## src/rtl/cpu_types_pkg.sv

```systemverilog
// Shared CPU types: opcodes, hazard controller state and scoreboard entry.
package cpu_types_pkg;

    // MIPS primary opcodes used by the decoder
    localparam logic [5:0] OP_RTYPE = 6'h00;
    localparam logic [5:0] OP_J     = 6'h02;
    localparam logic [5:0] OP_JAL   = 6'h03;
    localparam logic [5:0] OP_BEQ   = 6'h04;
    localparam logic [5:0] OP_BNE   = 6'h05;
    localparam logic [5:0] OP_LW    = 6'h23;
    localparam logic [5:0] OP_SW    = 6'h2b;
    localparam logic [5:0] OP_HALT  = 6'h3f;

    typedef enum logic [1:0] {
        RUN    = 2'd0,
        DWAIT  = 2'd1,
        DRAIN  = 2'd2,
        HALTED = 2'd3
    } hzd_state_t;

    typedef struct packed {
        logic       valid;
        logic       wen;
        logic [4:0] wsel;
        logic       load;
    } sb_entry_t;

    // True when an in-flight writer produces a register the consumer reads; $0 never hazards
    function automatic logic raw_match(input sb_entry_t e,
                                       input logic [4:0] rs,
                                       input logic [4:0] rt,
                                       input logic       use_rs,
                                       input logic       use_rt);
        return e.valid && e.wen && (e.wsel != 5'd0) &&
               ((use_rs && (rs == e.wsel)) || (use_rt && (rt == e.wsel)));
    endfunction

endpackage

```

## src/rtl/hazard_scoreboard.sv

```systemverilog
// Scoreboard of in-flight register writers (EX..WB) and RAW hazard detect for ID.
module hazard_scoreboard
    import cpu_types_pkg::*;
#(
    parameter int unsigned NREG   = 4,
    parameter bit          FWD_EN = 1'b1
) (
    input  logic            clk,
    input  logic            rst,
    input  logic [NREG-1:1] adv,
    input  logic [NREG-1:1] flush,
    input  sb_entry_t       id_entry,
    input  logic [4:0]      id_rs,
    input  logic [4:0]      id_rt,
    input  logic            id_use_rs,
    input  logic            id_use_rt,
    output logic            hit_c
);

    sb_entry_t sb    [1:NREG-1];
    sb_entry_t sb_in [1:NREG-1];

    // Source of each entry when its pipe register advances
    always_comb begin
        sb_in[1] = id_entry;
        for (int unsigned k = 2; k < NREG; k++) begin
            sb_in[k] = sb[k-1];
        end
    end

    // Shift alongside the pipe registers; a flushed register becomes a bubble
    always_ff @(posedge clk or posedge rst) begin
        if (rst) begin
            for (int unsigned k = 1; k < NREG; k++) begin
                sb[k] <= '0;
            end
        end else begin
            for (int unsigned k = 1; k < NREG; k++) begin
                if (flush[k]) begin
                    sb[k] <= '0;
                end else if (adv[k]) begin
                    sb[k] <= sb_in[k];
                end
            end
        end
    end

    // With forwarding only a load in EX stalls; without it every writer before WB does
    always_comb begin
        hit_c = 1'b0;
        for (int unsigned k = 1; k < NREG; k++) begin
            if (raw_match(sb[k], id_rs, id_rt, id_use_rs, id_use_rt)) begin
                if (FWD_EN) begin
                    if ((k == 1) && sb[k].load) begin
                        hit_c = 1'b1;
                    end
                end else if (k + 1 < NREG) begin
                    hit_c = 1'b1;
                end
            end
        end
    end

endmodule

```

## src/rtl/hazard_ctrl.sv

```systemverilog
// Pipeline hazard/stall controller: stall priority mux, dmem wait / halt drain FSM, stall counter.
module hazard_ctrl
    import cpu_types_pkg::*;
#(
    parameter int unsigned NSTAGES  = 5,
    parameter int unsigned BR_STAGE = 2,
    parameter bit          FWD_EN   = 1'b1,
    parameter int unsigned CNT_W    = 16
) (
    input  logic               CLK,
    input  logic               RST,
    input  logic               ihit,
    input  logic               dhit,
    input  logic               mem_req,
    input  logic               id_valid,
    input  logic [4:0]         id_rs,
    input  logic [4:0]         id_rt,
    input  logic               id_use_rs,
    input  logic               id_use_rt,
    input  logic               id_wen,
    input  logic [4:0]         id_wsel,
    input  logic               id_load,
    input  logic               id_halt,
    input  logic               redirect,
    output logic               pc_wen,
    output logic [NSTAGES-2:0] pr_wen,
    output logic [NSTAGES-2:0] pr_flush,
    output logic               halted,
    output logic [CNT_W-1:0]   stall_cnt
);

    localparam int unsigned     NREG    = NSTAGES - 1;
    localparam int unsigned     DCNT_W  = $clog2(NREG);
    localparam logic [NREG-1:0] BR_MASK = NREG'((1 << BR_STAGE) - 1);

    hzd_state_t        state;
    hzd_state_t        eff_state;
    logic              ret_drain;
    logic [DCNT_W-1:0] dcnt;

    logic              dwait_c;
    logic              hit_c;
    logic              raw_stall_c;
    logic              halt_go_c;
    logic              pc_wen_c;
    logic [NREG-1:0]   pr_wen_c;
    logic [NREG-1:0]   pr_flush_c;
    sb_entry_t         id_entry;

    assign id_entry = '{valid: id_valid, wen: id_wen, wsel: id_wsel, load: id_load};

    hazard_scoreboard #(
        .NREG   (NREG),
        .FWD_EN (FWD_EN)
    ) u_sb (
        .clk       (CLK),
        .rst       (RST),
        .adv       (pr_wen_c[NREG-1:1]),
        .flush     (pr_flush_c[NREG-1:1]),
        .id_entry  (id_entry),
        .id_rs     (id_rs),
        .id_rt     (id_rt),
        .id_use_rs (id_use_rs),
        .id_use_rt (id_use_rt),
        .hit_c     (hit_c)
    );

    assign dwait_c     = mem_req & ~dhit;
    assign raw_stall_c = id_valid & hit_c;

    // DWAIT behaves as the state it was entered from once dhit arrives
    always_comb begin
        eff_state = state;
        if (state == DWAIT) begin
            eff_state = ret_drain ? DRAIN : RUN;
        end
    end

    assign halt_go_c = (eff_state == RUN) & id_halt & id_valid &
                       ~raw_stall_c & ~redirect & ~dwait_c;

    // Per-cycle pipeline control, highest-priority condition first
    always_comb begin
        pc_wen_c   = 1'b0;
        pr_wen_c   = '0;
        pr_flush_c = '0;
        case (eff_state)
            RUN: begin
                if (dwait_c) begin
                    pc_wen_c = 1'b0;
                end else if (redirect) begin
                    pc_wen_c   = 1'b1;
                    pr_wen_c   = '1;
                    pr_flush_c = BR_MASK;
                end else if (raw_stall_c) begin
                    pr_wen_c      = '1;
                    pr_wen_c[0]   = 1'b0;
                    pr_flush_c[1] = 1'b1;
                end else if (!ihit) begin
                    pr_wen_c      = '1;
                    pr_flush_c[0] = 1'b1;
                end else begin
                    pc_wen_c = 1'b1;
                    pr_wen_c = '1;
                end
            end
            DRAIN: begin
                if (!dwait_c) begin
                    pr_wen_c      = '1;
                    pr_flush_c[0] = 1'b1;
                end
            end
            default: begin
                pc_wen_c = 1'b0;
            end
        endcase
    end

    assign pc_wen   = pc_wen_c;
    assign pr_wen   = pr_wen_c;
    assign pr_flush = pr_flush_c;

    // FSM, drain counter, halted flag and saturating stall counter
    always_ff @(posedge CLK or posedge RST) begin
        if (RST) begin
            state     <= RUN;
            ret_drain <= 1'b0;
            dcnt      <= '0;
            halted    <= 1'b0;
            stall_cnt <= '0;
        end else begin
            case (eff_state)
                RUN: begin
                    if (dwait_c) begin
                        state     <= DWAIT;
                        ret_drain <= 1'b0;
                    end else if (halt_go_c) begin
                        state <= DRAIN;
                        dcnt  <= DCNT_W'(NREG - 1);
                    end else begin
                        state <= RUN;
                    end
                end
                DRAIN: begin
                    if (dwait_c) begin
                        state     <= DWAIT;
                        ret_drain <= 1'b1;
                    end else if (dcnt <= DCNT_W'(1)) begin
                        state  <= HALTED;
                        dcnt   <= '0;
                        halted <= 1'b1;
                    end else begin
                        state <= DRAIN;
                        dcnt  <= dcnt - DCNT_W'(1);
                    end
                end
                default: begin
                    state <= state;
                end
            endcase
            if ((eff_state == RUN) && !pc_wen_c && (stall_cnt != {CNT_W{1'b1}})) begin
                stall_cnt <= stall_cnt + CNT_W'(1);
            end
        end
    end

endmodule

```

## config.mk

```make
export PLATFORM = ihp-sg13g2
export DESIGN_NAME = hazard_ctrl
export DESIGN_NICKNAME = d
export VERILOG_FILES = /design/src/rtl/cpu_types_pkg.sv /design/src/rtl/hazard_scoreboard.sv /design/src/rtl/hazard_ctrl.sv
export SDC_FILE = /design/constraint.sdc
export NUM_CORES = 1
export LEC_CHECK = 0
export BUFFER_PORTS_ARGS = -buffer_cell sg13g2_buf_2
export CAP_MARGIN = 20
export CORE_MARGIN = 22
export CORE_UTILIZATION = 30
export CTS_CLUSTER_SIZE = 5
export DETAILED_ROUTE_END_ITERATION = 10
export SYNTH_ARGS = -nofsm -noshare
export SYNTH_HDL_FRONTEND = slang
export SYNTH_SLANG_ARGS = --single-unit
```

## constraint.sdc

```tcl
create_clock -name CLK -period 3.29 [get_ports CLK]
set_input_delay 0.4935 -clock CLK [delete_from_list [all_inputs] [get_ports CLK]]
set_output_delay 0.4935 -clock CLK [all_outputs]
set_load 0.1 [all_outputs]
```

; ---- Word level (Yosys, flattened, before mapping)
; Index checks and enable logic that the tools add are counted.
[op_classes]
bitwise_logic = 11
addsub = 2
n_reduce_logical = 16
n_eq_ne = 10
mux = 37
magnitude_cmp = 1
[ops]
columns = cell, count
row1 = $mux 2, 11
row2 = $add 16x1->16 const B, 1
row3 = $mux 1, 16
row4 = $mux 8, 2
row5 = $ne 16x16->1 const B, 1
row6 = $eq 5x5->1, 2
row7 = $ne 2x2->1 const B, 5
row8 = $mux 4, 2
row9 = $pmux 2 s2, 2
row10 = $pmux 4 s2, 1
row11 = $and 1x1->1, 7
row12 = $logic_and 1x1->1, 7
row13 = $reduce_and 3->1, 2
row14 = $reduce_bool 5->1, 1
row15 = $not 1->1, 4
row16 = $pmux 1 s2, 2
row17 = $reduce_and 4->1, 1
row18 = $reduce_bool 2->1, 2
row19 = $mux 3, 1
row20 = $eq 2x1->1 const B, 1
row21 = $eq 2x2->1 const B, 1
row22 = $le 2x1->1 const B, 1
row23 = $logic_not 2->1, 1
row24 = $sub 2x1->2 const B, 1
row25 = 2 further kinds, 2
[word_totals]
input_bits = 27
word_cells = 86
regBits = 30

; ---- Depth between registers and ports, before layout
; Gate-level depths: netlist of run 1.
[depth]
depth_word = 13
mapped_depth = 8
mapped_depth_nobuf = 7

; ---- Hierarchy
; From an unflattened synthesis of run 1, not the netlist that was laid out.
[unflattened]
cells_unflattened = 169
hier_area_um2 = 2881.3
[by_module_without_submodules]
columns = module, instances, area_each_um2, cells_per_inst
row1 = hazard_ctrl, 1, 2026.7, 117
row2 = hazard_scoreboard, 1, 854.6, 52

; ---- Least setup slack after synthesis of run 1
; OpenSTA, ideal clock, no wires.
[synth_path]
path_type = input -> output
from = input port id_rt[2]
to = output port pc_wen
setup_slack_ps = 1248
required_ps = 2796
n_path_buf = 0
path_stages = 5
arrival_time_ps = 1549
cell_sequence = xor2_1 > nor4_2 > a22oi_1 > o21ai_1 > a21oi_1
[synth_between]
elab_chain_cells = 10
[synth_rtl]
columns = element, line
row1 = "start, declared", hazard_ctrl.sv:17  ; input logic [4:0] id_rt,
row2 = $eq 5x5->1, cpu_types_pkg.sv:35  ; ((use_rs && (rs == e.wsel)) || (use_rt && (rt == e.wsel)));
row3 = $logic_and 1x1->1, cpu_types_pkg.sv:35
row4 = $logic_or 1x1->1, cpu_types_pkg.sv:35
row5 = $logic_and 1x1->1, cpu_types_pkg.sv:34  ; return e.valid && e.wen && (e.wsel != 5'd0) &&
row6 = $mux 1, hazard_scoreboard.sv:52  ; if (raw_match(sb[k], id_rs, id_rt, id_use_rs, id_use_rt)) begin
row7 = $and 1x1->1, hazard_ctrl.sv:69  ; assign raw_stall_c = id_valid & hit_c;
row8 = $mux 1, hazard_ctrl.sv:95  ; end else if (raw_stall_c) begin
row9 = $mux 1, hazard_ctrl.sv:91  ; end else if (redirect) begin
row10 = $mux 1, hazard_ctrl.sv:89  ; if (dwait_c) begin
row11 = $mux 1, hazard_ctrl.sv:87  ; case (eff_state)
row12 = "end, declared", hazard_ctrl.sv:25  ; output logic pc_wen,
; No other way between the ends.

; ---- Worst setup path in the final report of run 1
[layout_path]
from = input port id_rs[4]
to = output port pr_flush[1]
[layout_between]
elab_chain_cells = 10
[layout_rtl]
columns = element, line
row1 = "start, declared", hazard_ctrl.sv:16  ; input logic [4:0] id_rs,
row2 = $eq 5x5->1, cpu_types_pkg.sv:35
row3 = $logic_and 1x1->1, cpu_types_pkg.sv:35
row4 = $logic_or 1x1->1, cpu_types_pkg.sv:35
row5 = $logic_and 1x1->1, cpu_types_pkg.sv:34
row6 = $mux 1, hazard_scoreboard.sv:52
row7 = $and 1x1->1, hazard_ctrl.sv:69
row8 = $mux 1, hazard_ctrl.sv:95
row9 = $mux 2, hazard_ctrl.sv:91
row10 = $mux 2, hazard_ctrl.sv:89
row11 = $mux 3, hazard_ctrl.sv:87
row12 = "end, declared", hazard_ctrl.sv:27  ; output logic [NSTAGES-2:0] pr_flush,
; No other way between the ends.

==> metrics, run 1 <==
status=finished clean; TritonRoute pass-1 iters=4; CORE AREA=~9700 sq um; DP HPWL=between 4 and 5 mm; FF+latch count, synth=30; Routed WL=about 5.9 mm; fin area=3509 sq um; hold_sp=u_sb.sb[22]; initial core utilization=0.3045; Slowest Stage Delay on Critical Path=0.21 ns; Root Driver=buf_4; # hold bufs at CTS=0; Metal3 wire length=2.661 mm; cts repair resizes=0; worst slew pin tran=0.2487 ns; Die H=roughly 140 um; commonest non-fill, non-tap cell in the layout=buf_2; synthesized instance count=176; peak fanout along the critical path=5; later-pin clock latency in the skew report=0.22 ns; PortBufs=50; Worst slew margin=0.9008; Hold Path Class=reg -> reg; Tmin final=just under 2 ns; peak supply drop=1247 uV; crit path buf inv count=2; Cell Area, Synth=2959 sq um; Ant. Diodes=0; final setup margin=1.308 ns; Residual DRC=0; distinct cell type count after synthesis=27; gr usage total=0.04196; reg2reg setup slack=~1.7 ns; Clock Path Buffers=2; Metal2 wire length=3.197 mm; r2r startpoint=u_sb.sb[21]; TritonCTS clock tree=done; post-synthesis mux area share=0.02453; final slew viol count=0; Hold Slack=roughly 0.29 ns; Layout Cells excl Fill=236; Final Hold Vio Count=0; H-tree depth=3; DP Area=3368 sq um; compound-gate portion of the synthesized area=0.08460; most frequent cells in the layout=buf_2, dfrbpq_1, nand2_1, o21ai_1, inv_1; P&R area growth vs syn=18.58%; Synth warnings=1; Startpoint Class=input pin; Reg clk slew, reported paths=0.04 ns; grt total ovfl=0; Metal4 routed WL=roughly 5 um; first-pass GRT wire length=9.136 mm; Required @ worst endpoint=2.80 ns; pin count of the biggest net entering global routing=9; Final Cycle Share=0.6024; vias in the first global route=1442; TritonCTS buffer count=9; nets=~260; crit-path most repeated cell=buf_2; simple-gate share of the synthesized area=0.2238; main combinational cell family by area after synthesis=simple AND/OR/NAND/NOR gates; pre-CTS setup slack=1.315 ns; Total Power=0.7049 mW; Crit. End Element=primary output; RSZ-0062 raised after global routing=false; row cnt=26; power per cell area=200.9 nW/um^2; post-CTS setup buffer count=0; fraction of layout cells with a size suffix above 1=0.2669; Most used DFF post-synth=dfrbpq_1; GPL Wtd Cong=0.5016; xor and xnor area share after synthesis=0.1030; CP delay by family, top=compound AO/OA/AOI/OAI gates; Clock Skews=0.004021 ns; Leakage Power=~400 nW; TNS Setup=0 ns; vias per inst=roughly 5.5; Inst Count DP=~230; Crit Path Category=in -> out; die width=roughly 140 um; critical path arrival=about 1.5 ns; total number of vias=between 1000 and 1500; sequential-to-total area share from yosys stat=0.4966; initial antenna violation count=0; post-route ant nets=0; max_cap viols=0; Die Area=approximately 20000 sq um; IO Count=53; average size of a mapped cell=16.81 sq um; Critical Path Start=id_rs[4]; DRT iter0 DRCs=30; final setup fails=0; Tap Cells=0; final core utilization=0.3611; max-fanout violation count=0; Slowest cell on crit path=buf_2; Sink Count=30; routed len/inst=24.85 um; Critical Path, Cell by Cell=buf_2 -> xor2_1 -> nor4_2 -> a22oi_1 -> o21ai_1 -> and2_1 -> buf_2; max frequency=504.5 MHz
[routing by layer]
metal / track usage / vias to the layer above / share of wire
Metal5: 0 / - / 0
Metal4: 0 / 0 / 0.00085
Metal3: 0.06601 / 4 / 0.45
Metal2: 0.1070 / 567 / 0.55
Metal1: - / 727 / -
[worst paths after layout]
check / end / cells after the start
max: pr_flush[1] / 7
min: u_sb.sb[22] / 2
max reg2reg: stall_cnt[7] / 7
min reg2reg: u_sb.sb[22] / 2
max in group asynchronous: state[1] / 4
min in group asynchronous: stall_cnt[3] / 2
[registers in the layout (all words and copies together) (netlist names)]
register,flops
halted,1
dcnt,2
ret_drain,1
stall_cnt,16
state,2
u_sb.sb,8
[cell usage after synthesis, drive strengths merged (4+ instances only)]
| master | count | area [sq um] |
|---|---|---|
| and4 | 4 | 59.88 |
| nor2 | 6 | 43.55 |
| xnor2 | 13 | 188.7 |
| mux2 | 4 | 72.58 |
| nand2b | 6 | 54.43 |
| o21ai | 19 | 172.4 |
| and2 | 8 | 72.58 |
| inv | 15 | 81.65 |
| dfrbpq | 30 | 1470 |
| nand3 | 7 | 63.50 |
| buf | 10 | 110.7 |
| xor2 | 8 | 116.1 |
| nand4 | 9 | 97.98 |
| a21oi | 6 | 54.43 |
| nand2 | 19 | 137.9 |
[power by group]
group,internal [mW],switching (mW)
Sequential,0.485,0
Combinational,0.0122,0.0169
Clock,0.102,0.0886
Total,0.599,0.105
[worst min-delay path: stages, from the launching register on]
cell and delay, ns:
dfrbpq_1 0.18, nand2_1 0.04, o21ai_1 0.04
[cell families after synthesis]
| logic type | Yosys count |
|---|---|
| buf+inv | 25 |
| mux | 4 |
| other cells | 1 |
| xor+xnor | 21 |
| compound gates | 27 |
| flops | 30 |
| simple gates | 68 |
[cell type report]
| type | count | area, sq um |
|---|---|---|
| clock buffers | 9 | 130.6 |
| clock inverters | 2 | 10.89 |
| inverters | 15 | 81.65 |
| repair buffers | 58 | 511.7 |
| fillers | 656 | 6209 |
| flip-flops and latches | 30 | 1470 |
| tie cells | 2 | 14.52 |
| multi-input cells | 120 | 1290 |
No activity file was read; power rests on OpenSTA's default activity.
==> run 2, diff against run 1 <==
==> constraint.sdc (replaced) <==
create_clock -name CLK -period 2 [get_ports CLK]
set_input_delay 0.3 -clock CLK [delete_from_list [all_inputs] [get_ports CLK]]
set_output_delay 0.3 -clock CLK [all_outputs]
set_load 0.1 [all_outputs]
==> metrics, run 2 (synthesized netlist as in run 1, its figures left out) <==
Die H=approximately 140 um; critical path arrival=approximately 1.4 ns; Switch Pwr=0.1585 mW; die width=143.3 um; Tap Cells=0; Tmin final=roughly 1.7 ns; P&R area growth vs syn=18.64%; TritonRoute pass-1 iters=4; biggest registers after layout=stall_cnt (16), u_sb.sb (8); fraction of layout cells with a size suffix above 1=0.2712; most crowded layer after global routing=Metal2; commonest non-fill, non-tap cell in the layout=buf_2; status=finished clean; # hold bufs at CTS=0; final slew viol count=0; gr usage total=0.03909; Sw Share=0.1384; Largest Register=stall_cnt; post-CTS setup buffer count=0; peak fanout along the critical path=5; clock power share=0.260; Metal2 Resource Use GR=0.08991; Hold Path Class=in -> reg; total number of vias=1262; max frequency=just under 600 MHz; Reg2Reg Depth=7; DRT iter0 DRCs=42; max-fanout violation count=0; initial antenna violation count=0; peak supply drop=about 4000 uV; Crit. End Element=primary output; Worst slew margin=0.8718; sequential fraction of design power=0.698; Clock Path Buffers=2; Root Driver=buf_4; PortBufs=50; power per cell area=326.1 nW/um^2; H-tree depth=3; initial core utilization=0.3045; TritonCTS buffer count=9; Crit Path Category=reg -> out; hold depth=3; P_int=0.9859 mW; row cnt=26; Inst Count DP=225; final setup fails=0; reg2reg setup slack=0.37 ns; vias in the first global route=around 1400; Startpoint Class=flip-flop; worst slew pin tran=0.3216 ns; Sink Count=30; Metal4 usage=0; grt total ovfl=0; Final Hold Vio Count=0; first-pass GRT wire length=8.402 mm; Comb pwr share=0.042; post-route ant nets=0; Die Area=20540 sq um; pin count of the biggest net entering global routing=9; TNS Setup=0 ns; Layout Cells excl Fill=236; most frequent cells in the layout=buf_2, dfrbpq_1, nand2_1, o21ai_1, inv_1; grt Metal3 use=0.06882; RSZ-0062 raised after global routing=false; TritonCTS clock tree=done; Reg clk slew, reported paths=0.03 ns; Residual DRC=0; vias per inst=5.347; Clock Skews=about 0.0038 ns; Routed WL=around 5.6 mm; routed len/inst=23.80 um; GPL Wtd Cong=between 0.5 and 0.6; IO Count=53; CORE AREA=9718 sq um; max_cap viols=0; Final Cycle Share=0.8543; Required @ worst endpoint=1.70 ns; cts repair resizes=0; nets=263; DP HPWL=4.607 mm; Ant. Diodes=0; later-pin clock latency in the skew report=0.21 ns; Leakage Power=400.9 nW; max reg flops=16; Hold Slack=0.2606 ns
-- run 2: area by class of cell --
class | count | area [sq um]
clock inverters | 2 | 10.89
flip-flops and latches | 30 | 1470
repair buffers | 58 | 513.5
inverters | 15 | 81.65
clock buffers | 9 | 130.6
multi-input cells | 120 | 1290
fillers | 649 | 6207
tie cells | 2 | 14.52
-- run 2: per-layer routing --
metal / wire length (um) / vias up
Metal1: - / 730
Metal2: 2985 / 530
Metal3: 2624 / 2
Metal4: 7 / 0
Metal5: 0 / -
-- run 2: final timing paths --
check / from / endpoint
max: u_sb.sb[21] / pr_flush[0]
min: id_wen / u_sb.sb[22]
max reg2reg: u_sb.sb[21] / stall_cnt[3]
min reg2reg: u_sb.sb[23] / u_sb.sb[23]
max in group asynchronous: RST / state[1]
min in group asynchronous: RST / stall_cnt[8]
-- run 2: critical path, cell delays in order (launching register included) --
cell,delay (ns)
dfrbpq_1,0.22
or4_2,0.26
o21ai_1,0.21
nor2_1,0.10
o21ai_1,0.10
and2_1,0.10
buf_2,0.22
-- run 2: power by group through the flow --
stage / clock, mW / combinational, mW / sequential [mW]
after floorplan: 0 / 0.0252 / 0.807
after global placement: 0 / 0.0478 / 0.807
after detailed placement: 0 / 0.0484 / 0.807
after CTS: 0.309 / 0.0486 / 0.798
after global routing: 0.331 / 0.0522 / 0.798
final: 0.298 / 0.0481 / 0.799
-- run 2: stage by stage --
| stage | worst slack, ns | total power, mW | util | instance area [sq um] |
|---|---|---|---|---|
| finish | 0.2914 | 1.145 | 0.3613 | 3511 |
| global route | 0.1724 | 1.181 | 0.3613 | 3511 |
| CTS | 0.2713 | 1.156 | 0.3613 | 3511 |
| detailed placement | 0.2393 | 0.8554 | 0.3467 | 3369 |
| global placement | 0.2940 | 0.8549 | 0.3467 | 3369 |
| floorplan | 0.3449 | 0.8323 | - | 2967 |
